This design was run with modified .lib files in place of the original ASAP7 PDK's. Gate delays, capacitances and power were changed (see the excerpt below), so these are not the results of the original ASAP7. The PDK's .lef, .gds and wire RC files are unchanged.

<file path="src/rtl/serial_fa_sequencer.sv">
// Bit-serial WIDTH-bit adder controller around an external 1-bit full-adder cell.
// Optional SERIAL_FA_OVERFLOW_EN adds a signed-overflow flag (ovf).
module serial_fa_sequencer #(
    parameter int WIDTH = 8
) (
    input  logic             clk,
    input  logic             rst_n,
    input  logic             start,
    input  logic [WIDTH-1:0] op_a,
    input  logic [WIDTH-1:0] op_b,
    input  logic             cin,
    output logic             ready,
    output logic             busy,
    output logic             done,
    output logic [WIDTH-1:0] result,
    output logic             cout,
    output logic             fa_a,
    output logic             fa_b,
    output logic             fa_c,
    input  logic             fa_s,
`ifdef SERIAL_FA_OVERFLOW_EN
    input  logic             fa_co,
    output logic             ovf
`else
    input  logic             fa_co
`endif
);

    localparam int CW = $clog2(WIDTH);
    localparam logic [CW-1:0] LAST = CW'(WIDTH - 1);

    typedef enum logic [1:0] {
        IDLE,
        RUN,
        DONE
    } state_t;

    state_t state_q, state_d;

    logic [WIDTH-1:0] sh_a, sh_b;
    logic             carry;
    logic [CW-1:0]    count;
    logic             accept;
    logic             last;

    assign last = (count == LAST);

    always_comb begin
        state_d = state_q;
        accept  = 1'b0;
        ready   = 1'b0;
        busy    = 1'b0;
        done    = 1'b0;
        fa_a    = 1'b0;
        fa_b    = 1'b0;
        fa_c    = 1'b0;
        unique case (state_q)
            IDLE: begin
                ready = 1'b1;
                if (start) begin
                    accept  = 1'b1;
                    state_d = RUN;
                end
            end
            RUN: begin
                busy = 1'b1;
                fa_a = sh_a[0];
                fa_b = sh_b[0];
                fa_c = carry;
                if (last) state_d = DONE;
            end
            DONE: begin
                ready = 1'b1;
                done  = 1'b1;
                if (start) begin
                    accept  = 1'b1;
                    state_d = RUN;
                end else begin
                    state_d = IDLE;
                end
            end
            default: state_d = IDLE;
        endcase
    end

    always_ff @(posedge clk) begin
        if (!rst_n) state_q <= IDLE;
        else        state_q <= state_d;
    end

    // Sum bits enter at the MSB so the LSB lands at bit 0 after WIDTH shifts
    always_ff @(posedge clk) begin
        if (!rst_n) begin
            sh_a   <= '0;
            sh_b   <= '0;
            carry  <= 1'b0;
            count  <= '0;
            result <= '0;
            cout   <= 1'b0;
        end else if (accept) begin
            sh_a   <= op_a;
            sh_b   <= op_b;
            carry  <= cin;
            count  <= '0;
            result <= '0;
            cout   <= 1'b0;
        end else if (state_q == RUN) begin
            sh_a   <= sh_a >> 1;
            sh_b   <= sh_b >> 1;
            carry  <= fa_co;
            count  <= count + 1'b1;
            result <= {fa_s, result[WIDTH-1:1]};
            if (last) cout <= fa_co;
        end
    end

`ifdef SERIAL_FA_OVERFLOW_EN
    // Carry into the MSB is still in the carry register on the final bit
    always_ff @(posedge clk) begin
        if (!rst_n)                        ovf <= 1'b0;
        else if (accept)                   ovf <= 1'b0;
        else if (state_q == RUN && last)   ovf <= carry ^ fa_co;
    end
`endif

endmodule

</file>
<file path="config.mk">
export PLATFORM = asap7
export DESIGN_NAME = serial_fa_sequencer
export DESIGN_NICKNAME = d
export VERILOG_FILES = /design/src/rtl/serial_fa_sequencer.sv
export SDC_FILE = /design/constraint.sdc
export NUM_CORES = 1
export LEC_CHECK = 0
export BC_NLDM_LIB_FILES = /design/modified/asap7sc7p5t_AO_RVT_FF_nldm_211120.lib /design/modified/asap7sc7p5t_INVBUF_RVT_FF_nldm_220122.lib /design/modified/asap7sc7p5t_OA_RVT_FF_nldm_211120.lib /design/modified/asap7sc7p5t_SIMPLE_RVT_FF_nldm_211120.lib /design/modified/asap7sc7p5t_SEQ_RVT_FF_nldm_220123.lib
export BUFFER_PORTS_ARGS = -buffer_cell BUFx2_ASAP7_75t_R
export CORE_AREA = 1.5 1.5 8.2 8.4
export CORNER = BC
export CTS_CLUSTER_SIZE = 28
export DETAILED_ROUTE_END_ITERATION = 8
export DIE_AREA = 0 0 9.7 9.9
export PLACE_DENSITY = 0.72
export SYNTH_ARGS = -nofsm -noshare
export SYNTH_HDL_FRONTEND = slang
export SYNTH_SLANG_ARGS = --single-unit
</file>
<file path="constraint.sdc">
# times in ps, capacitances in fF
create_clock -name clk -period 260 [get_ports clk]
set_input_delay 13 -clock clk [delete_from_list [all_inputs] [get_ports clk]]
set_output_delay 13 -clock clk [all_outputs]
set_load 0.5 [all_outputs]
</file>
<file path="asap7_excerpts/config.mk">
# Excerpt of asap7/config.mk
# The design's config.mk overrides what is set with ?=.
export DONT_USE_CELLS          = *x1p*_ASAP7* *xp*_ASAP7*
export DONT_USE_CELLS          += SDF* ICG*
export MIN_ROUTING_LAYER       ?= M2
export MIN_CLK_ROUTING_LAYER   ?= M4
export MAX_ROUTING_LAYER       ?= M7
</file>
<file path="asap7_excerpts/tech.lef">
# Excerpt of asap7/lef/asap7_tech_1x_201209.lef
LAYER M2
  TYPE ROUTING ;
  DIRECTION HORIZONTAL ;
  WIDTH 0.018 ;
  PITCH 0.045 0.036 ;
END M2
LAYER M3
  TYPE ROUTING ;
  DIRECTION VERTICAL ;
  PITCH 0.036 ;
  WIDTH 0.018 ;
END M3
LAYER M4
  TYPE ROUTING ;
  DIRECTION HORIZONTAL ;
  PITCH 0.048 ;
  WIDTH 0.024 ;
END M4
LAYER M5
  TYPE ROUTING ;
  DIRECTION VERTICAL ;
  PITCH 0.048 ;
  WIDTH 0.024 ;
END M5
LAYER M6
  TYPE ROUTING ;
  DIRECTION HORIZONTAL ;
  PITCH 0.064 ;
  WIDTH 0.032 ;
END M6
LAYER M7
  TYPE ROUTING ;
  DIRECTION VERTICAL ;
  PITCH 0.064 ;
  WIDTH 0.032 ;
  TYPE ROUTING ;
  DIRECTION VERTICAL ;
END M7
# Excerpt of asap7/lef/asap7sc7p5t_28_R_1x_220121a.lef
SITE asap7sc7p5t
  CLASS CORE ;
  SIZE 0.054 BY 0.270 ;
END asap7sc7p5t
</file>
<file path="asap7_excerpts/setRC.tcl">
# Excerpt of asap7/setRC.tcl
# kohm/um and fF/um, for estimates until the routed wires are extracted.
set_layer_rc -layer M2 -resistance 4.62311E-02 -capacitance 1.84542E-01
set_layer_rc -layer M3 -resistance 3.63251E-02 -capacitance 1.53955E-01
set_layer_rc -layer M4 -resistance 2.03083E-02 -capacitance 1.89434E-01
set_layer_rc -layer M5 -resistance 1.93005E-02 -capacitance 1.71593E-01
set_layer_rc -layer M6 -resistance 1.18619E-02 -capacitance 1.76146E-01
set_layer_rc -layer M7 -resistance 1.25311E-02 -capacitance 1.47030E-01
set_wire_rc -signal -resistance 3.23151E-02 -capacitance 1.73323E-01
set_wire_rc -clock -resistance 5.13971E-02 -capacitance 1.44549E-01
</file>
<file path="asap7_excerpts/modified/cells.lib">
/* Modified .lib (not the original ASAP7 values) */
/* An excerpt, not the whole library; the values are the modified ones that the flow read. It holds,
   for a selection of cell families, the type with the most total area after synthesis (run 1). Some
   cells of the worst setup path after layout (run 1) are included. Delay tables are given for some
   arcs of that path, cut to the rows and columns near its slews and loads. The other tables are
   samples, cut to their first index points. All files have the units and conditions of the first.
   Other cells, attributes and tables are omitted. */
/* /design/modified/asap7sc7p5t_AO_RVT_FF_nldm_211120.lib (modified) */
library (asap7sc7p5t_AO_RVT_FF_nldm_211120) {
  delay_model : table_lookup;
  capacitive_load_unit (1,ff);
  leakage_power_unit : "1pW";
  time_unit : "1ps";
  voltage_unit : "1V";
  nom_voltage : 0.77;
  lu_table_template (delay_template_7x7_x1) {
    variable_1 : input_net_transition;
    variable_2 : total_output_net_capacitance;
  }
  power_lut_template (power_template_7x7_x1) {
    variable_1 : input_transition_time;
    variable_2 : total_output_net_capacitance;
  }
  cell (AOI221x1_ASAP7_75t_R) {
    area : 0.20412;
    leakage_power () {
      value : 41.6173;
    }
    pin (Y) {
      direction : output;
      function : "(!A1 * !B1 * !C) + (!A1 * !B2 * !C) + (!A2 * !B1 * !C) + (!A2 * !B2 * !C)";
      timing () {
        related_pin : "A1";
        timing_sense : negative_unate;
        timing_type : combinational;
        cell_rise (delay_template_7x7_x1) {
          index_1 ("5, 10");
          index_2 ("0.72, 1.44");
          values ( \
            "16.2174, 20.6329", \
            "17.8317, 22.303" \
          );
        }
      }
      internal_power () {
        related_pin : "C";
        when : "(!A1 * !A2 * !B1 * !B2)";
        rise_power (power_template_7x7_x1) {
          index_1 ("5, 10, 20");
          index_2 ("0.72, 1.44");
          values ( \
            "0.291, 0.294546", \
            "0.28389, 0.287557", \
            "0.283013, 0.285718" \
          );
        }
      }
    }
    pin (A1) {
      direction : input;
      capacitance : 1.34641;
      rise_capacitance : 1.32287;
      fall_capacitance : 1.34641;
    }
    pin (A2) {
      direction : input;
      capacitance : 1.283;
      rise_capacitance : 1.26923;
      fall_capacitance : 1.283;
    }
    pin (B1) {
      direction : input;
      capacitance : 1.34972;
      rise_capacitance : 1.32821;
      fall_capacitance : 1.34972;
    }
    pin (B2) {
      direction : input;
      capacitance : 1.29333;
      rise_capacitance : 1.28057;
      fall_capacitance : 1.29333;
    }
    pin (C) {
      direction : input;
      capacitance : 1.31561;
      rise_capacitance : 1.31561;
      fall_capacitance : 1.31399;
    }
  }
}
/* /design/modified/asap7sc7p5t_INVBUF_RVT_FF_nldm_220122.lib (modified) */
library (asap7sc7p5t_INVBUF_RVT_FF_nldm_211120) {
  lu_table_template (delay_template_7x7_x1) {
    variable_1 : input_net_transition;
    variable_2 : total_output_net_capacitance;
  }
  cell (BUFx2_ASAP7_75t_R) {
    area : 0.0729;
    pin (Y) {
      direction : output;
      function : "A";
      timing () {
        related_pin : "A";
        timing_sense : positive_unate;
        timing_type : combinational;
        cell_fall (delay_template_7x7_x1) {
          index_1 ("20, 40");
          index_2 ("1.44, 2.88");
          values ( \
            "23.4246, 26.2894", \
            "29.5579, 32.5897" \
          );
        }
      }
    }
    pin (A) {
      direction : input;
      capacitance : 0.69245;
      rise_capacitance : 0.69245;
      fall_capacitance : 0.692047;
    }
  }
  cell (BUFx4f_ASAP7_75t_R) {
    area : 0.11664;
    pin (Y) {
      direction : output;
      function : "A";
      timing () {
        related_pin : "A";
        timing_sense : positive_unate;
        timing_type : combinational;
        cell_fall (delay_template_7x7_x1) {
          index_1 ("20, 40, 80");
          index_2 ("11.52, 23.04");
          values ( \
            "30.3111, 39.2551", \
            "36.5329, 45.6655", \
            "45.2416, 54.4429" \
          );
        }
      }
    }
    pin (A) {
      direction : input;
      capacitance : 1.30794;
      rise_capacitance : 1.30794;
      fall_capacitance : 1.30727;
    }
  }
  cell (BUFx6f_ASAP7_75t_R) {
    area : 0.1458;
    leakage_power () {
      value : 96.5441;
    }
    pin (Y) {
      direction : output;
      function : "A";
    }
    pin (A) {
      direction : input;
      capacitance : 1.59979;
      rise_capacitance : 1.59979;
      fall_capacitance : 1.59554;
    }
  }
  cell (INVx1_ASAP7_75t_R) {
    area : 0.04374;
    leakage_power () {
      value : 21.2005;
    }
    pin (Y) {
      direction : output;
      function : "!A";
    }
    pin (A) {
      direction : input;
      capacitance : 0.724739;
      rise_capacitance : 0.724699;
      fall_capacitance : 0.724739;
    }
  }
  cell (INVx5_ASAP7_75t_R) {
    area : 0.10206;
    pin (Y) {
      direction : output;
      function : "!A";
      timing () {
        related_pin : "A";
        timing_sense : negative_unate;
        timing_type : combinational;
        cell_fall (delay_template_7x7_x1) {
          index_1 ("40, 80");
          index_2 ("11.52, 23.04");
          values ( \
            "15.5951, 22.9382", \
            "19.9944, 29.712" \
          );
        }
      }
    }
    pin (A) {
      direction : input;
      capacitance : 3.42213;
      rise_capacitance : 3.42213;
      fall_capacitance : 3.41546;
    }
  }
}
/* /design/modified/asap7sc7p5t_OA_RVT_FF_nldm_211120.lib (modified) */
library (asap7sc7p5t_OA_RVT_FF_nldm_211120) {
  lu_table_template (delay_template_7x7_x1) {
    variable_1 : input_net_transition;
    variable_2 : total_output_net_capacitance;
  }
  power_lut_template (power_template_7x7_x1) {
    variable_1 : input_transition_time;
    variable_2 : total_output_net_capacitance;
  }
  cell (OA211x2_ASAP7_75t_R) {
    area : 0.11664;
    leakage_power () {
      value : 49.4415;
    }
    pin (Y) {
      direction : output;
      function : "(A1 * B * C) + (A2 * B * C)";
      timing () {
        related_pin : "A1";
        timing_sense : positive_unate;
        timing_type : combinational;
        cell_rise (delay_template_7x7_x1) {
          index_1 ("5, 10, 20");
          index_2 ("1.44, 2.88, 5.76");
          values ( \
            "19.7462, 22.6884, 27.5478", \
            "21.1943, 24.0389, 28.9216", \
            "23.9823, 26.896, 31.7604" \
          );
        }
      }
      internal_power () {
        related_pin : "C";
        when : "(!A1 * A2 * B)";
        rise_power (power_template_7x7_x1) {
          index_1 ("5, 10, 20");
          index_2 ("1.44, 2.88, 5.76");
          values ( \
            "0.217684, 0.223375, 0.232133", \
            "0.215665, 0.221163, 0.229998", \
            "0.21316, 0.217805, 0.220514" \
          );
        }
      }
    }
    pin (A1) {
      direction : input;
      capacitance : 0.768456;
      rise_capacitance : 0.762027;
      fall_capacitance : 0.768456;
    }
    pin (A2) {
      direction : input;
      capacitance : 0.809995;
      rise_capacitance : 0.809495;
      fall_capacitance : 0.809995;
    }
    pin (B) {
      direction : input;
      capacitance : 0.620564;
      rise_capacitance : 0.620564;
      fall_capacitance : 0.611013;
    }
    pin (C) {
      direction : input;
      capacitance : 0.635111;
      rise_capacitance : 0.635111;
      fall_capacitance : 0.623582;
    }
  }
}
/* /design/modified/asap7sc7p5t_SIMPLE_RVT_FF_nldm_211120.lib (modified) */
library (asap7sc7p5t_SIMPLE_RVT_FF_nldm_250407) {
  lu_table_template (delay_template_7x7) {
    variable_1 : input_net_transition;
    variable_2 : total_output_net_capacitance;
  }
  cell (AND3x1_ASAP7_75t_R) {
    area : 0.08748;
    cell_leakage_power : 50.2962;
    leakage_power () {
      value : 50.2962;
    }
    pin (Y) {
      direction : output;
      function : "(A * B * C)";
      timing () {
        related_pin : "A";
        timing_sense : positive_unate;
        timing_type : combinational;
        cell_rise (delay_template_7x7) {
          index_1 ("5, 10, 20");
          index_2 ("0.72, 1.44, 2.88");
          values ( \
            "13.7896, 16.0307, 19.8577", \
            "14.8889, 17.1176, 20.9386", \
            "17.0681, 19.3085, 23.1415" \
          );
        }
      }
    }
    pin (A) {
      direction : input;
      capacitance : 0.725187;
      rise_capacitance : 0.724188;
      fall_capacitance : 0.725187;
    }
    pin (B) {
      direction : input;
      capacitance : 0.679816;
      rise_capacitance : 0.679816;
      fall_capacitance : 0.667416;
    }
    pin (C) {
      direction : input;
      capacitance : 0.716413;
      rise_capacitance : 0.716413;
      fall_capacitance : 0.703161;
    }
  }
  cell (NAND2x2_ASAP7_75t_R) {
    area : 0.1458;
    cell_leakage_power : 103.693;
    leakage_power () {
      value : 103.693;
    }
    pin (Y) {
      direction : output;
      function : "(!A) + (!B)";
      timing () {
        related_pin : "A";
        timing_sense : negative_unate;
        timing_type : combinational;
        cell_rise (delay_template_7x7) {
          index_1 ("20, 40");
          index_2 ("5.76, 11.52, 23.04");
          values ( \
            "17.0779, 24.1287, 38.087", \
            "22.6265, 30.5005, 44.4808" \
          );
        }
      }
    }
    pin (A) {
      direction : input;
      capacitance : 2.45594;
      rise_capacitance : 2.45594;
      fall_capacitance : 2.38234;
    }
    pin (B) {
      direction : input;
      capacitance : 2.59946;
      rise_capacitance : 2.595;
      fall_capacitance : 2.59946;
    }
  }
  cell (NOR2x1_ASAP7_75t_R) {
    area : 0.08748;
    cell_leakage_power : 26.1476;
    leakage_power () {
      value : 26.1476;
    }
    pin (Y) {
      direction : output;
      function : "(!A * !B)";
      timing () {
        related_pin : "A";
        timing_sense : negative_unate;
        timing_type : combinational;
        cell_rise (delay_template_7x7) {
          index_1 ("5, 10");
          index_2 ("0.72, 1.44, 2.88");
          values ( \
            "8.78647, 11.2328, 16.0174", \
            "10.3647, 12.8891, 17.6977" \
          );
        }
      }
    }
    pin (A) {
      direction : input;
      capacitance : 1.29643;
      rise_capacitance : 1.25277;
      fall_capacitance : 1.29643;
    }
    pin (B) {
      direction : input;
      capacitance : 1.31399;
      rise_capacitance : 1.31399;
      fall_capacitance : 1.31165;
    }
  }
  cell (OR3x1_ASAP7_75t_R) {
    area : 0.08748;
    cell_leakage_power : 38.5876;
    leakage_power () {
      value : 38.5876;
    }
    pin (Y) {
      direction : output;
      function : "(A) + (B) + (C)";
      timing () {
        related_pin : "A";
        timing_sense : positive_unate;
        timing_type : combinational;
        cell_rise (delay_template_7x7) {
          index_1 ("5, 10");
          index_2 ("0.72, 1.44, 2.88");
          values ( \
            "11.3835, 13.7554, 18.201", \
            "12.9871, 15.362, 19.8162" \
          );
        }
      }
    }
    pin (A) {
      direction : input;
      capacitance : 0.738675;
      rise_capacitance : 0.738675;
      fall_capacitance : 0.737288;
    }
    pin (B) {
      direction : input;
      capacitance : 0.692901;
      rise_capacitance : 0.67965;
      fall_capacitance : 0.692901;
    }
    pin (C) {
      direction : input;
      capacitance : 0.730283;
      rise_capacitance : 0.715474;
      fall_capacitance : 0.730283;
    }
  }
}
/* /design/modified/asap7sc7p5t_SEQ_RVT_FF_nldm_220123.lib (modified) */
library (asap7sc7p5t_SEQ_RVT_FF_nldm_220123) {
  lu_table_template (delay_template_7x7) {
    variable_1 : input_net_transition;
    variable_2 : total_output_net_capacitance;
  }
  power_lut_template (passive_power_template_7x1) {
    variable_1 : input_transition_time;
  }
  cell (DFFHQNx1_ASAP7_75t_R) {
    area : 0.2916;
    leakage_power () {
      value : 70.8281;
    }
    pin (QN) {
      direction : output;
      function : "IQN";
      timing () {
        related_pin : "CLK";
        timing_sense : non_unate;
        timing_type : rising_edge;
        cell_fall (delay_template_7x7) {
          index_1 ("20, 40");
          index_2 ("2.88, 5.76, 11.52");
          values ( \
            "57.2561, 68.3335, 86.825", \
            "62.156, 73.2331, 91.7116" \
          );
        }
      }
    }
    pin (CLK) {
      direction : input;
      capacitance : 0.751694;
      rise_capacitance : 0.745127;
      fall_capacitance : 0.751694;
      internal_power () {
        when : "(!D * !QN)";
        fall_power (passive_power_template_7x1) {
          index_1 ("5, 10, 20");
          values ( \
            "0.883225, 0.876096, 0.86975" \
          );
        }
      }
    }
    pin (D) {
      direction : input;
      capacitance : 0.894744;
      rise_capacitance : 0.894744;
      fall_capacitance : 0.891729;
    }
    ff (IQN,IQNN) {
      clocked_on : "CLK";
      next_state : "!D";
    }
  }
}
</file>
# results with the modified .lib
; Cells and area after synthesis (run 1), for the excerpt's cell types
[synth_cells_by_type]
columns = lib_cell, n, area_um2
row1 = DFFHQNx1, 31, 9.040
row2 = AOI221x1, 9, 1.837
row3 = OA211x2, 14, 1.633
row4 = INVx1, 18, 0.787
row5 = OR3x1, 8, 0.700
row6 = AND3x1, 7, 0.612
row7 = BUFx6f, 4, 0.583
row8 = NAND2x2, 2, 0.292
row9 = NOR2x1, 2, 0.175
row10 = BUFx2, 2, 0.146
row11 = BUFx4f, 1, 0.117
row12 = INVx5, 1, 0.102
row13 = other types (15), 52, 5.905
row14 = total, 151, 21.928

; Cell delays on the worst setup path of the routed design (run 1)
; With extracted wires. A load is pins plus wire; the timer also models wire resistance, so a delay can differ from the table's value at that load.
[layout_launch]
path_type = register -> output
launch_clock_arrival_ps = 54.7
[layout_path_arcs]
columns = lib_cell, arc, edges, wire_delay_in_ps, input_slew_ps, fanout, output_load_fF, arc_delay_ps, out_arrival_ps
row1 = DFFHQNx1, CLK -> QN, rise -> fall, 0.0, 39.0, 2, 3.47, 64.1, 118.8
row2 = BUFx4f, A -> Y, fall -> fall, 0.2, 35.3, 16, 18.02, 39.2, 158.2
row3 = NAND2x2, A -> Y, fall -> rise, 2.4, 37.0, 9, 11.52, 29.0, 189.6
row4 = INVx5, A -> Y, rise -> fall, 0.8, 40.8, 14, 18.20, 18.8, 209.2
row5 = BUFx2, A -> Y, fall -> fall, 1.8, 29.6, 1, 0.70, 24.8, 235.9
[layout_path_end]
arrival_ps = 235.9
required_time_ps = 247.0
setup_slack_ps = 11.1

# results with the modified .lib
==> results of run 1 <==
final timing paths:
kind / startpoint / end / slack (ps)
min reg2reg: result[6] / result[5] / 63
max reg2reg: state_q[0] / sh_a[4] / 36
max: state_q[1] / busy / 11
min: fa_co / cout / 5
sequential cells by signal (all words and copies together), names as in the netlist:
name     cells
cout         1
sh_b         8
count        3
state_q      2
carry        1
sh_a         8
result       8
cells by family (layout without fill, tap and decap cells):
group | Yosys count | count (layout) | synth area share
AND/OR/NAND/NOR | 29 | 29 | 0.1250
flip-flops | 31 | 31 | 0.4122
buffers and inverters | 34 | 104 | 0.1257
AO/OA/AOI/OAI | 57 | 57 | 0.3371
metal layers:
layer  vias to the layer above  GRT usage  share of wire
M6                           0          0              0
M5                           0    0.02172          0.045
M4                          24    0.02835          0.076
M7                           -          0              0
M1                         679          -              -
M2                         903     0.1246           0.40
M3                          81     0.1193           0.48
stage by stage:
stage          hold WS (ps)  std cells  area (µm²)
5_1_grt               2.399        271       28.14
2_1_floorplan         23.57        151       21.93
3_5_place_dp          42.67        228       24.64
4_1_cts               4.302        271       28.11
3_3_place_gp          41.84        228       24.64
6_report              4.906        271       28.14
layout by cell type, fill, tap and decap left out, types with 2 or more instances in the layout:
cell type             count
NOR2x1_ASAP7_75t_R        2
OA211x2_ASAP7_75t_R      14
BUFx3_ASAP7_75t_R         3
AOI221x1_ASAP7_75t_R      9
DFFHQNx1_ASAP7_75t_R     30
OA21x2_ASAP7_75t_R        6
AND2x2_ASAP7_75t_R        6
OAI21x1_ASAP7_75t_R      11
INVx1_ASAP7_75t_R        18
AO21x1_ASAP7_75t_R        8
BUFx2_ASAP7_75t_R        76
AND3x1_ASAP7_75t_R        7
INVx3_ASAP7_75t_R         3
NAND2x2_ASAP7_75t_R       2
OR3x1_ASAP7_75t_R         8
AO32x1_ASAP7_75t_R        6
worst register-to-register path: stages (launching register included):
cell and delay (ps):
DFFHQNx2_ASAP7_75t_R 79, BUFx3_ASAP7_75t_R 47, AND2x4_ASAP7_75t_R 26, AO32x1_ASAP7_75t_R 37
OA21x2_ASAP7_75t_R 19, BUFx2_ASAP7_75t_R 17
repair_timing:
item | CTS | global route
hold buffers | 35 | 0
setup buffers | 0 | 0
endpoints found under the setup margin | 1 | 1
hold endpoints to repair | 21 | 0
gates resized for setup | 1 | 1
power breakdown:
group | internal [mW] | switching (mW)
Clock | 0.0744 | 0.0875
Combinational | 0.0446 | 0.0511
Sequential | 0.239 | 0.0113
Total | 0.358 | 0.150
cell type report:
class / count / share of cell area
clock buffers: 7 / 0.02953
inverters: 21 / 0.03679
repair buffers: 75 / 0.1974
multi-input cells: 86 / 0.3601
clock inverters: 1 / 0.002591
flip-flops and latches: 31 / 0.3218
well taps: 50 / 0.05181
==> impl_summary.txt, run 1 <==
----------------------------------------------------
[Synth]
  Post-synth net total ... 173
  Number of storage elements in the synthesis netlist ... 31
  Flip-flop cell with the highest count after synthesis ... DFFHQNx1_ASAP7_75t_R
  Share of flip-flops with an asynchronous set or reset ... 0
  Gate count of the mapped netlist ... 151
  Avg Cell Area, Syn ... 0.1452 µm²
  Largest cells by area after synthesis ... DFFHQNx1_ASAP7_75t_R (41%), AOI221x1_ASAP7_75t_R (8.4%), OA211x2_ASAP7_75t_R (7.4%)
  Portion of synthesized cell area occupied by the leading cell type ... 0.4122
  Number of library cell types mapped by synthesis ... 27
  Most numerous cell types in the synthesized netlist ... DFFHQNx1_ASAP7_75t_R (31), INVx1_ASAP7_75t_R (18), OA211x2_ASAP7_75t_R (14)
  Sequential fraction of the synthesis area ... 0.4122
  Most common cell in the synthesized netlist ... DFFHQNx1_ASAP7_75t_R
  Syn. warnings ... 1
  Leading area contributor after synthesis ... DFFHQNx1_ASAP7_75t_R
  Combined area of all synthesized cells ... ~22 µm²

[Detailed routing]
  1st-pass router iterations ... 4
  Count of antenna-violating nets left after detailed routing ... 0
  DR iter-0 viols ... 30
  Routed Wire Length ... 462 µm
  Routed len/inst ... 1.705 µm
  M4 wire length ... 35 µm
  Total number of vias ... approximately 1,700
  Drt drc ... 0
  DRT M2 WL ... 183 µm
  DR WL M3 ... around 220 µm
  Drt via density ... 6.225

[Finish]
  Layout-stage area growth over the synthesis result ... 28.33%
  Layout cell share with drive strength beyond 1 ... 0.5339
  Fillcell total ... 235
  Area occupied by multi-input gates ... 10.13 µm²
  FF/Latch Area ... 9.054 µm²
  Final net count ... 242
  Number of antenna repair diodes ... 0
  Final Util ... 0.6276

[Clock network]
  CTS root buffer ... BUFx2_ASAP7_75t_R
  Total clock buffers created by CTS ... 5
  Count of clock tree sinks ... 31
  CTS max path bufs ... 2
  Clk slew on worst S/H paths ... just under 40 ps
  Source-to-sink clock delay at the later pin of the worst-skew pair ... 55 ps
  Total number of H-tree levels ... 2
  Clock tree from TritonCTS ... built

[STA]
  Slew of the pin with the lowest slew margin ... around 70 ps
  Relative slew margins ... 0.7821
  Clock period minus worst slack ... 248.9 ps
  Setup repair after global routing missed its margin ... false
  Final total negative setup slack ... 0 ps
  Least setup slack across all paths after layout ... 11.08 ps
  Worst-case clock skew ... 5.139 ps
  Max Fclk ... between 4000 and 5000 MHz
  Final hold violation count ... 0
  Fin crit share ... 0.9574
  Max Slew Vio Count ... 0
  Total of endpoints with negative setup slack in the final report ... 0

[Floorplan]
  Die Span X ... 9.700 µm
  Top-level port count ... 37
  Initial standard-cell utilization of the core ... 0.4891
  Floorplan core area ... around 45 µm²
  Die span in y ... 9.900 µm
  Cell Rows ... 25
  Floorplan die area ... 96.03 µm²

[Pwr]
  Pleak ... 7.963 nW
  Overall power of the completed layout ... 0.5073 mW
  Cell Pwr Density ... 18,030 mW/mm²
  Peak supply drop ... 4.342 mV

[Critical path]
  Series of cell instances along the critical path ... BUFx4f > NAND2x2 > INVx5 > BUFx2
  Largest stage delay on the critical path ... 64 ps
  Worst setup path class ... register to output port
  Number of cells on the worst reg-to-reg path ... 5
  Crit path buf inv count ... 3
  Arrival time at the worst endpoint ... 236 ps
  Critical Path Sink Type ... output port
  Top fanout value on the critical path ... 16
  Cell family with the largest share of critical-path delay ... buffers and inverters
  Number of cells on the critical path ... 4
  Worst EP required ... 247 ps
  Cell with the largest stage delay on the worst path ... DFFHQNx1_ASAP7_75t_R
  Worst Setup Start Kind ... register

[GRT]
  Pin count of the biggest net entering global routing ... 18
  Vias in the first global route ... 1,655
  Total routing usage reported by global routing ... 0.06040
  Global-route wire length before repair ... 758 µm
  Overall overflow remaining after global route ... 0

[Worst hold path]
  Kind of path behind the tightest hold check ... primary input to register
  Cell depth of the worst hold path ... 3

[Place]
  Final HPWL from detailed placement ... around 320 µm
  Routability congestion estimate from global placement ... approximately 0.49
  Number of I/O port buffers ... 36
  Worst setup timing slack at the placement stage ... 41.55 ps

[Flow run]
  Number of max-cap violations ... 0

[Outcome]
  Run status ... completed

----------------------------------------------------
(Power assumes the default switching activity.)
==> inputs of run 2 (changes only) <==
==> config.mk (replaced) <==
export PLATFORM = asap7
export DESIGN_NAME = serial_fa_sequencer
export DESIGN_NICKNAME = d
export VERILOG_FILES = /design/src/rtl/serial_fa_sequencer.sv
export SDC_FILE = /design/constraint.sdc
export NUM_CORES = 1
export LEC_CHECK = 0
export ABC_AREA = 1
export BC_NLDM_LIB_FILES = /design/modified/asap7sc7p5t_AO_RVT_FF_nldm_211120.lib /design/modified/asap7sc7p5t_INVBUF_RVT_FF_nldm_220122.lib /design/modified/asap7sc7p5t_OA_RVT_FF_nldm_211120.lib /design/modified/asap7sc7p5t_SIMPLE_RVT_FF_nldm_211120.lib /design/modified/asap7sc7p5t_SEQ_RVT_FF_nldm_220123.lib
export BUFFER_PORTS_ARGS = -buffer_cell BUFx2_ASAP7_75t_R
export CORE_AREA = 1.5 1.5 8.5 8.7
export CORNER = BC
export CTS_CLUSTER_SIZE = 28
export DETAILED_ROUTE_END_ITERATION = 8
export DIE_AREA = 0 0 10 10.2
export PLACE_DENSITY = 0.7
export SYNTH_ARGS = -nofsm -noshare
export SYNTH_HDL_FRONTEND = slang
export SYNTH_SLANG_ARGS = --single-unit
# results with the modified .lib
==> impl_summary.txt, run 2 <==
----------------------------------------------------
[Clock network]
  CTS root buffer ... BUFx2_ASAP7_75t_R
  Count of clock tree sinks ... 31
  Total clock buffers created by CTS ... 5
  Total number of H-tree levels ... 2
  Source-to-sink clock delay at the later pin of the worst-skew pair ... 56 ps
  CTS max path bufs ... 2
  Clk slew on worst S/H paths ... roughly 40 ps
  Clock tree from TritonCTS ... built

[Floorplan]
  Die span in y ... 10.20 µm
  Die Span X ... 10 µm
  Floorplan core area ... 48.90 µm²
  Initial standard-cell utilization of the core ... 0.4824
  Floorplan die area ... around 100 µm²
  Top-level port count ... 37
  Cell Rows ... 26

[Outcome]
  Run status ... completed

[Place]
  Final HPWL from detailed placement ... 287.8 µm
  Number of I/O port buffers ... 36
  Worst setup timing slack at the placement stage ... 40.48 ps
  Placed insts ... 276
  Routability congestion estimate from global placement ... 0.4873

[STA]
  Setup repair after global routing missed its margin ... false
  Final total negative setup slack ... 0 ps
  Clock period minus worst slack ... 240.2 ps
  Fin crit share ... 0.9238
  Least setup slack across all paths after layout ... 19.81 ps
  Final hold violation count ... 0
  Total of endpoints with negative setup slack in the final report ... 0
  Slew of the pin with the lowest slew margin ... 129.8 ps
  Max Slew Vio Count ... 0
  Max Fclk ... 4163 MHz
  Relative slew margins ... 0.5944
  Worst-case clock skew ... 5.158 ps

[Synth]
  Most common cell in the synthesized netlist ... NAND2x1_ASAP7_75t_R
  Gate count of the mapped netlist ... roughly 200
  Sequential fraction of the synthesis area ... 0.3832
  Share of flip-flops with an asynchronous set or reset ... 0
  Flip-flop cell with the highest count after synthesis ... DFFHQNx1_ASAP7_75t_R
  Most numerous cell types in the synthesized netlist ... NAND2x1_ASAP7_75t_R (52), INVx1_ASAP7_75t_R (32), DFFHQNx1_ASAP7_75t_R (31)
  Leading area contributor after synthesis ... DFFHQNx1_ASAP7_75t_R
  Largest cells by area after synthesis ... DFFHQNx1_ASAP7_75t_R (38%), NAND2x1_ASAP7_75t_R (19%), AND3x1_ASAP7_75t_R (8.5%)
  Combined area of all synthesized cells ... 23.59 µm²
  Post-synth net total ... 217
  Number of storage elements in the synthesis netlist ... 31
  Number of library cell types mapped by synthesis ... 18
  Portion of synthesized cell area occupied by the leading cell type ... 0.3832
  Syn. warnings ... 1
  Avg Cell Area, Syn ... 0.1210 µm²

[Critical path]
  Series of cell instances along the critical path ... INVx4 > NAND2x2 > INVx4 > BUFx2
  Worst Setup Start Kind ... register
  Crit path buf inv count ... 3
  Cell family with the largest share of critical-path delay ... flip-flops
  Critical Path Sink Type ... output port
  Worst EP required ... 247 ps
  Top fanout value on the critical path ... 17
  Largest stage delay on the critical path ... roughly 78 ps
  Worst setup path class ... register to output port
  Arrival time at the worst endpoint ... 227 ps
  Crit path top cell by count ... INVx4_ASAP7_75t_R
  Cell with the largest stage delay on the worst path ... DFFHQNx1_ASAP7_75t_R

[Flow run]
  Number of max-cap violations ... 0

[Detailed routing]
  Drt via density ... 5.375
  Count of antenna-violating nets left after detailed routing ... 0
  Drt drc ... 0
  M4 wire length ... around 40 µm
  Routed Wire Length ... 429 µm
  Routed len/inst ... 1.341 µm
  1st-pass router iterations ... 2
  DRT M2 WL ... 183 µm
  DR iter-0 viols ... 15
  DR WL M3 ... 185 µm
  Total number of vias ... 1,720

[GRT]
  Vias in the first global route ... roughly 1,700
  GR M4 Demand/Resource ... 0.02508
  M2 usage ... 0.1213
  Total routing usage reported by global routing ... 0.05472
  Overall overflow remaining after global route ... 0
  GR Util M3 ... 0.09726
  Pin count of the biggest net entering global routing ... 21
  GR peak layer ... M2
  Global-route wire length before repair ... 714 µm

[Finish]
  Final Util ... 0.6222
  FF/Latch Area ... 9.040 µm²
  Area occupied by multi-input gates ... 11.81 µm²
  Fillcell total ... 276
  Final net count ... 289
  Commonest non-fill, non-tap cells in the layout ... BUFx2_ASAP7_75t_R (77), NAND2x1_ASAP7_75t_R (52), INVx1_ASAP7_75t_R (32)
  Final Instance Count excl. Fillers ... 320
  Layout cell share with drive strength beyond 1 ... 0.4030
  Number of antenna repair diodes ... 0
  Regs by FF count ... result (8), sh_a (8), sh_b (8)
  Most frequent standard cell in the layout excluding fill and tap cells ... BUFx2_ASAP7_75t_R
  Layout-stage area growth over the synthesis result ... 28.99%

[Worst hold path]
  Kind of path behind the tightest hold check ... primary input to register

[Pwr]
  Peak supply drop ... 3.152 mV
  Cell Pwr Density ... around 17,000 mW/mm²
  Pleak ... ~10 nW

----------------------------------------------------
==> run 2: changes by cell type after synthesis, sizes merged, moves of 5 or more <==
cell	change
NAND2	+53
AND3	+16
INV	+14
AOI221	-9
AO21	-8
OR3	-8
NAND3	+7
AO32	-6
OA211	-5
==> run 2: worst paths after layout <==
kind         cells past startpoint      end  slack (ps)  startpoint
max                              4     busy          20  state_q[0]
min                              6    carry           1         cin
max reg2reg                      6    carry          38  state_q[0]
min reg2reg                      2  sh_a[3]          49     sh_a[4]
==> run 2: where the power goes <==
part | internal, mW | total (mW) | switching [mW]
logic | 0.0471 | 0.110 | 0.0627
clock network | 0.0744 | 0.164 | 0.0895
registers | 0.237 | 0.248 | 0.0106
total | 0.359 | 0.522 | 0.163
==> run 2: stage by stage <==
stage | total power [mW] | hold slack (ps) | cell area [µm²]
after global placement | 0.3535 | 38.44 | 26.90
after global routing | 0.5352 | 0.1064 | 30.43
after floorplan | 0.3398 | 22.68 | 23.59
after CTS | 0.5227 | 0.5451 | 30.36
final | 0.5215 | 1.474 | 30.43
after detailed placement | 0.3536 | 38.40 | 26.90
==> run 2: what timing repair did <==
item / CTS / global route
setup buffers: 0 / 0
resized for setup: 0 / 0
endpoints found under the hold margin: 19 / 1
hold buffers: 35 / 1
setup endpoints to repair: 0 / 0
==> run 2: worst register-to-register path, stage delays in order (launching register included) <==
cell                  delay [ps]
DFFHQNx1_ASAP7_75t_R          78
INVx4_ASAP7_75t_R             14
NAND2x2_ASAP7_75t_R           23
BUFx3_ASAP7_75t_R             51
AND3x1_ASAP7_75t_R            30
OAI21x1_ASAP7_75t_R            7
INVx1_ASAP7_75t_R             10
==> run 2: routing by layer <==
metal	vias up	share of wire
M3	89	0.43
M7	-	0
M2	860	0.43
M5	0	0.047
M4	25	0.093
M6	0	0
M1	746	-
==> run 2: kinds of logic (layout without fill, tap and decap cells) <==
| logic type | Yosys count | after routing | share of synthesized area |
|---|---|---|---|
| AO/OA/AOI/OAI | 24 | 24 | 0.1168 |
| flip-flops | 31 | 31 | 0.3832 |
| AND/OR/NAND/NOR | 95 | 95 | 0.3838 |
| buffers and inverters | 45 | 118 | 0.1162 |
==> run 2: layout make-up <==
type,count,share of cell area
Sequential cell,31,0.2971
Tap cell,52,0.04983
Inverter,35,0.05414
Clock inverter,1,0.002396
Timing Repair Buffer,75,0.1811
Multi-Input combinational cell,119,0.3881
Clock buffer,7,0.02731
==> inputs of run 3 (changes only) <==
--- a/config.mk
+++ b/config.mk
@@ -8,12 +8,12 @@
 export ABC_AREA = 1
 export BC_NLDM_LIB_FILES = /design/modified/asap7sc7p5t_AO_RVT_FF_nldm_211120.lib /design/modified/asap7sc7p5t_INVBUF_RVT_FF_nldm_220122.lib /design/modified/asap7sc7p5t_OA_RVT_FF_nldm_211120.lib /design/modified/asap7sc7p5t_SIMPLE_RVT_FF_nldm_211120.lib /design/modified/asap7sc7p5t_SEQ_RVT_FF_nldm_220123.lib
 export BUFFER_PORTS_ARGS = -buffer_cell BUFx2_ASAP7_75t_R
-export CORE_AREA = 1.5 1.5 8.5 8.7
+export CORE_AREA = 1.5 1.5 8.3 8.5
 export CORNER = BC
 export CTS_CLUSTER_SIZE = 28
 export DETAILED_ROUTE_END_ITERATION = 8
-export DIE_AREA = 0 0 10 10.2
-export PLACE_DENSITY = 0.7
+export DIE_AREA = 0 0 9.8 10
+export PLACE_DENSITY = 0.74
 export SYNTH_ARGS = -nofsm -noshare
 export SYNTH_HDL_FRONTEND = slang
 export SYNTH_SLANG_ARGS = --single-unit
# results with the modified .lib
==> impl_summary.txt, run 3 (same netlist as run 2, synthesis figures left out) <==
----------------------------------------------------
[Clock network]
  Count of hold-fix buffers inserted at cts ... 33
  Clk slew on worst S/H paths ... 33 ps
  CTS root buffer ... BUFx2_ASAP7_75t_R
  Source-to-sink clock delay at the later pin of the worst-skew pair ... around 52 ps
  Clock tree from TritonCTS ... built
  Total number of H-tree levels ... 2
  Total clock buffers created by CTS ... 5
  Post CTS Setup Buffer Count ... 0
  CTS max path bufs ... 2
  Post-CTS resize count ... 0
  Count of clock tree sinks ... 31

[Critical path]
  Launching point of the worst reg2reg path ... state_q[0]
  CP endpoint ... busy
  Critical Path Sink Type ... output port
  Worst setup path class ... register to output port
  Worst EP required ... 247 ps
  Flop-to-flop setup slack ... 52 ps
  Arrival time at the worst endpoint ... 220 ps
  Reg2reg end ... carry
  Top fanout value on the critical path ... 17
  Beginning of the critical path ... state_q[0]
  Number of cells on the worst reg-to-reg path ... 6
  Worst Setup Start Kind ... register

[Detailed routing]
  Drt drc ... 0
  Total number of vias ... 1,706
  DR iter-0 viols ... 29
  1st-pass router iterations ... 2
  DR WL M3 ... 182 µm
  DRT M2 WL ... roughly 180 µm
  Routed Wire Length ... about 420 µm
  M4 wire length ... 33 µm
  Drt via density ... 5.450
  Count of antenna-violating nets left after detailed routing ... 0
  Highest routed layer ... M5
  Routed len/inst ... roughly 1.3 µm

[Finish]
  Number of antenna repair diodes ... 0
  Final net count ... 286
  Layout-stage area growth over the synthesis result ... 25.96%
  Commonest non-fill, non-tap cells in the layout ... BUFx2_ASAP7_75t_R (74), NAND2x1_ASAP7_75t_R (52), INVx1_ASAP7_75t_R (33)
  Regs by FF count ... result (8), sh_a (8), sh_b (8)
  Most frequent standard cell in the layout excluding fill and tap cells ... BUFx2_ASAP7_75t_R
  Design Area, Final ... 29.71 µm²
  Layout cell share with drive strength beyond 1 ... 0.3878

[Floorplan]
  Top-level port count ... 37
  Initial standard-cell utilization of the core ... 0.5178
  Die Span X ... 9.800 µm
  Die span in y ... 10 µm
  Floorplan die area ... about 98 µm²
  Floorplan core area ... 45.56 µm²
  Cell Rows ... 25

[Flow run]
  Number of max-cap violations ... 0

[STA]
  Max Fclk ... 4286 MHz
  Slew of the pin with the lowest slew margin ... approximately 130 ps
  Clock period minus worst slack ... 233.3 ps
  Final hold violation count ... 0
  Setup repair after global routing missed its margin ... false
  Fin crit share ... 0.8974
  Worst-case clock skew ... 4.300 ps
  Max Slew Vio Count ... 0
  Total of endpoints with negative setup slack in the final report ... 0
  Final total negative setup slack ... 0 ps
  Relative slew margins ... 0.6051

[Worst hold path]
  Kind of path behind the tightest hold check ... primary input to register

[Outcome]
  Run status ... completed

[Pwr]
  Pleak ... 10.09 nW
  Cell Pwr Density ... around 15,000 mW/mm²
  Peak supply drop ... 2.875 mV

[GRT]
  Global-route wire length before repair ... 725 µm
  Vias in the first global route ... between 1,500 and 2,000
  Pin count of the biggest net entering global routing ... 22
  Overall overflow remaining after global route ... 0
  Total routing usage reported by global routing ... 0.05637

[Place]
  Final HPWL from detailed placement ... about 280 µm
  Routability congestion estimate from global placement ... between 0.4 and 0.5
  Number of I/O port buffers ... 36
  Area after DPL ... about 27 µm²

----------------------------------------------------
## run 3: through the flow
step / worst slack [ps] / power (mW) / cells / hold slack [ps] / utilization
after global placement: 53.57 / 0.3538 / 274 / 38.44 / 0.5904
after global routing: 16.69 / 0.4697 / 313 / 1.645 / 0.6522
after floorplan: 59.33 / 0.3398 / 195 / 22.68 / -
final: 26.67 / 0.4561 / 313 / 2.216 / 0.6522
after detailed placement: 52.45 / 0.3540 / 274 / 38.20 / 0.5904
after CTS: 26.87 / 0.4588 / 313 / 0.9706 / 0.6522
## run 3: worst min path at each step
stage / from / end / cells after the start / slack, ps
6_report: fa_co / cout / 5 / 2
5_1_grt: op_a[4] / sh_a[4] / 5 / 2
4_1_cts: fa_co / cout / 5 / 1
3_3_place_gp: fa_s / result[7] / 2 / 38
3_5_place_dp: fa_s / result[7] / 2 / 38
2_1_floorplan: op_a[1] / sh_a[1] / 3 / 23
## run 3: area by class of cell
cell class / instances / area [µm²]
fill: 266 / 15.85
timing repair buffer: 72 / 5.351
clock inverter: 1 / 0.04374
inverter: 35 / 1.648
multi-input combinational: 119 / 11.81
sequential: 31 / 9.040
tap: 50 / 1.458
clock buffer: 5 / 0.3645
## run 3: power breakdown
group | total, mW | leakage, nW | internal (mW) | switching [mW]
Clock | 0.0994 | 0.0911 | 0.0261 | 0.0733
Sequential | 0.247 | 2.37 | 0.237 | 0.0105
Combinational | 0.109 | 7.63 | 0.0466 | 0.0627
## run 3: per-layer routing
metal	vias to the layer above	track usage
M1	738	-
M5	0	0.02890
M2	885	0.1228
M7	-	0
M6	0	0
M3	62	0.1002
M4	21	0.02449
## run 3: critical path, cell delays in order, from the launching register on
cell and delay, ps:
DFFHQNx1_ASAP7_75t_R 74, INVx4_ASAP7_75t_R 13, NAND2x2_ASAP7_75t_R 22, INVx4_ASAP7_75t_R 25, BUFx2_ASAP7_75t_R 28
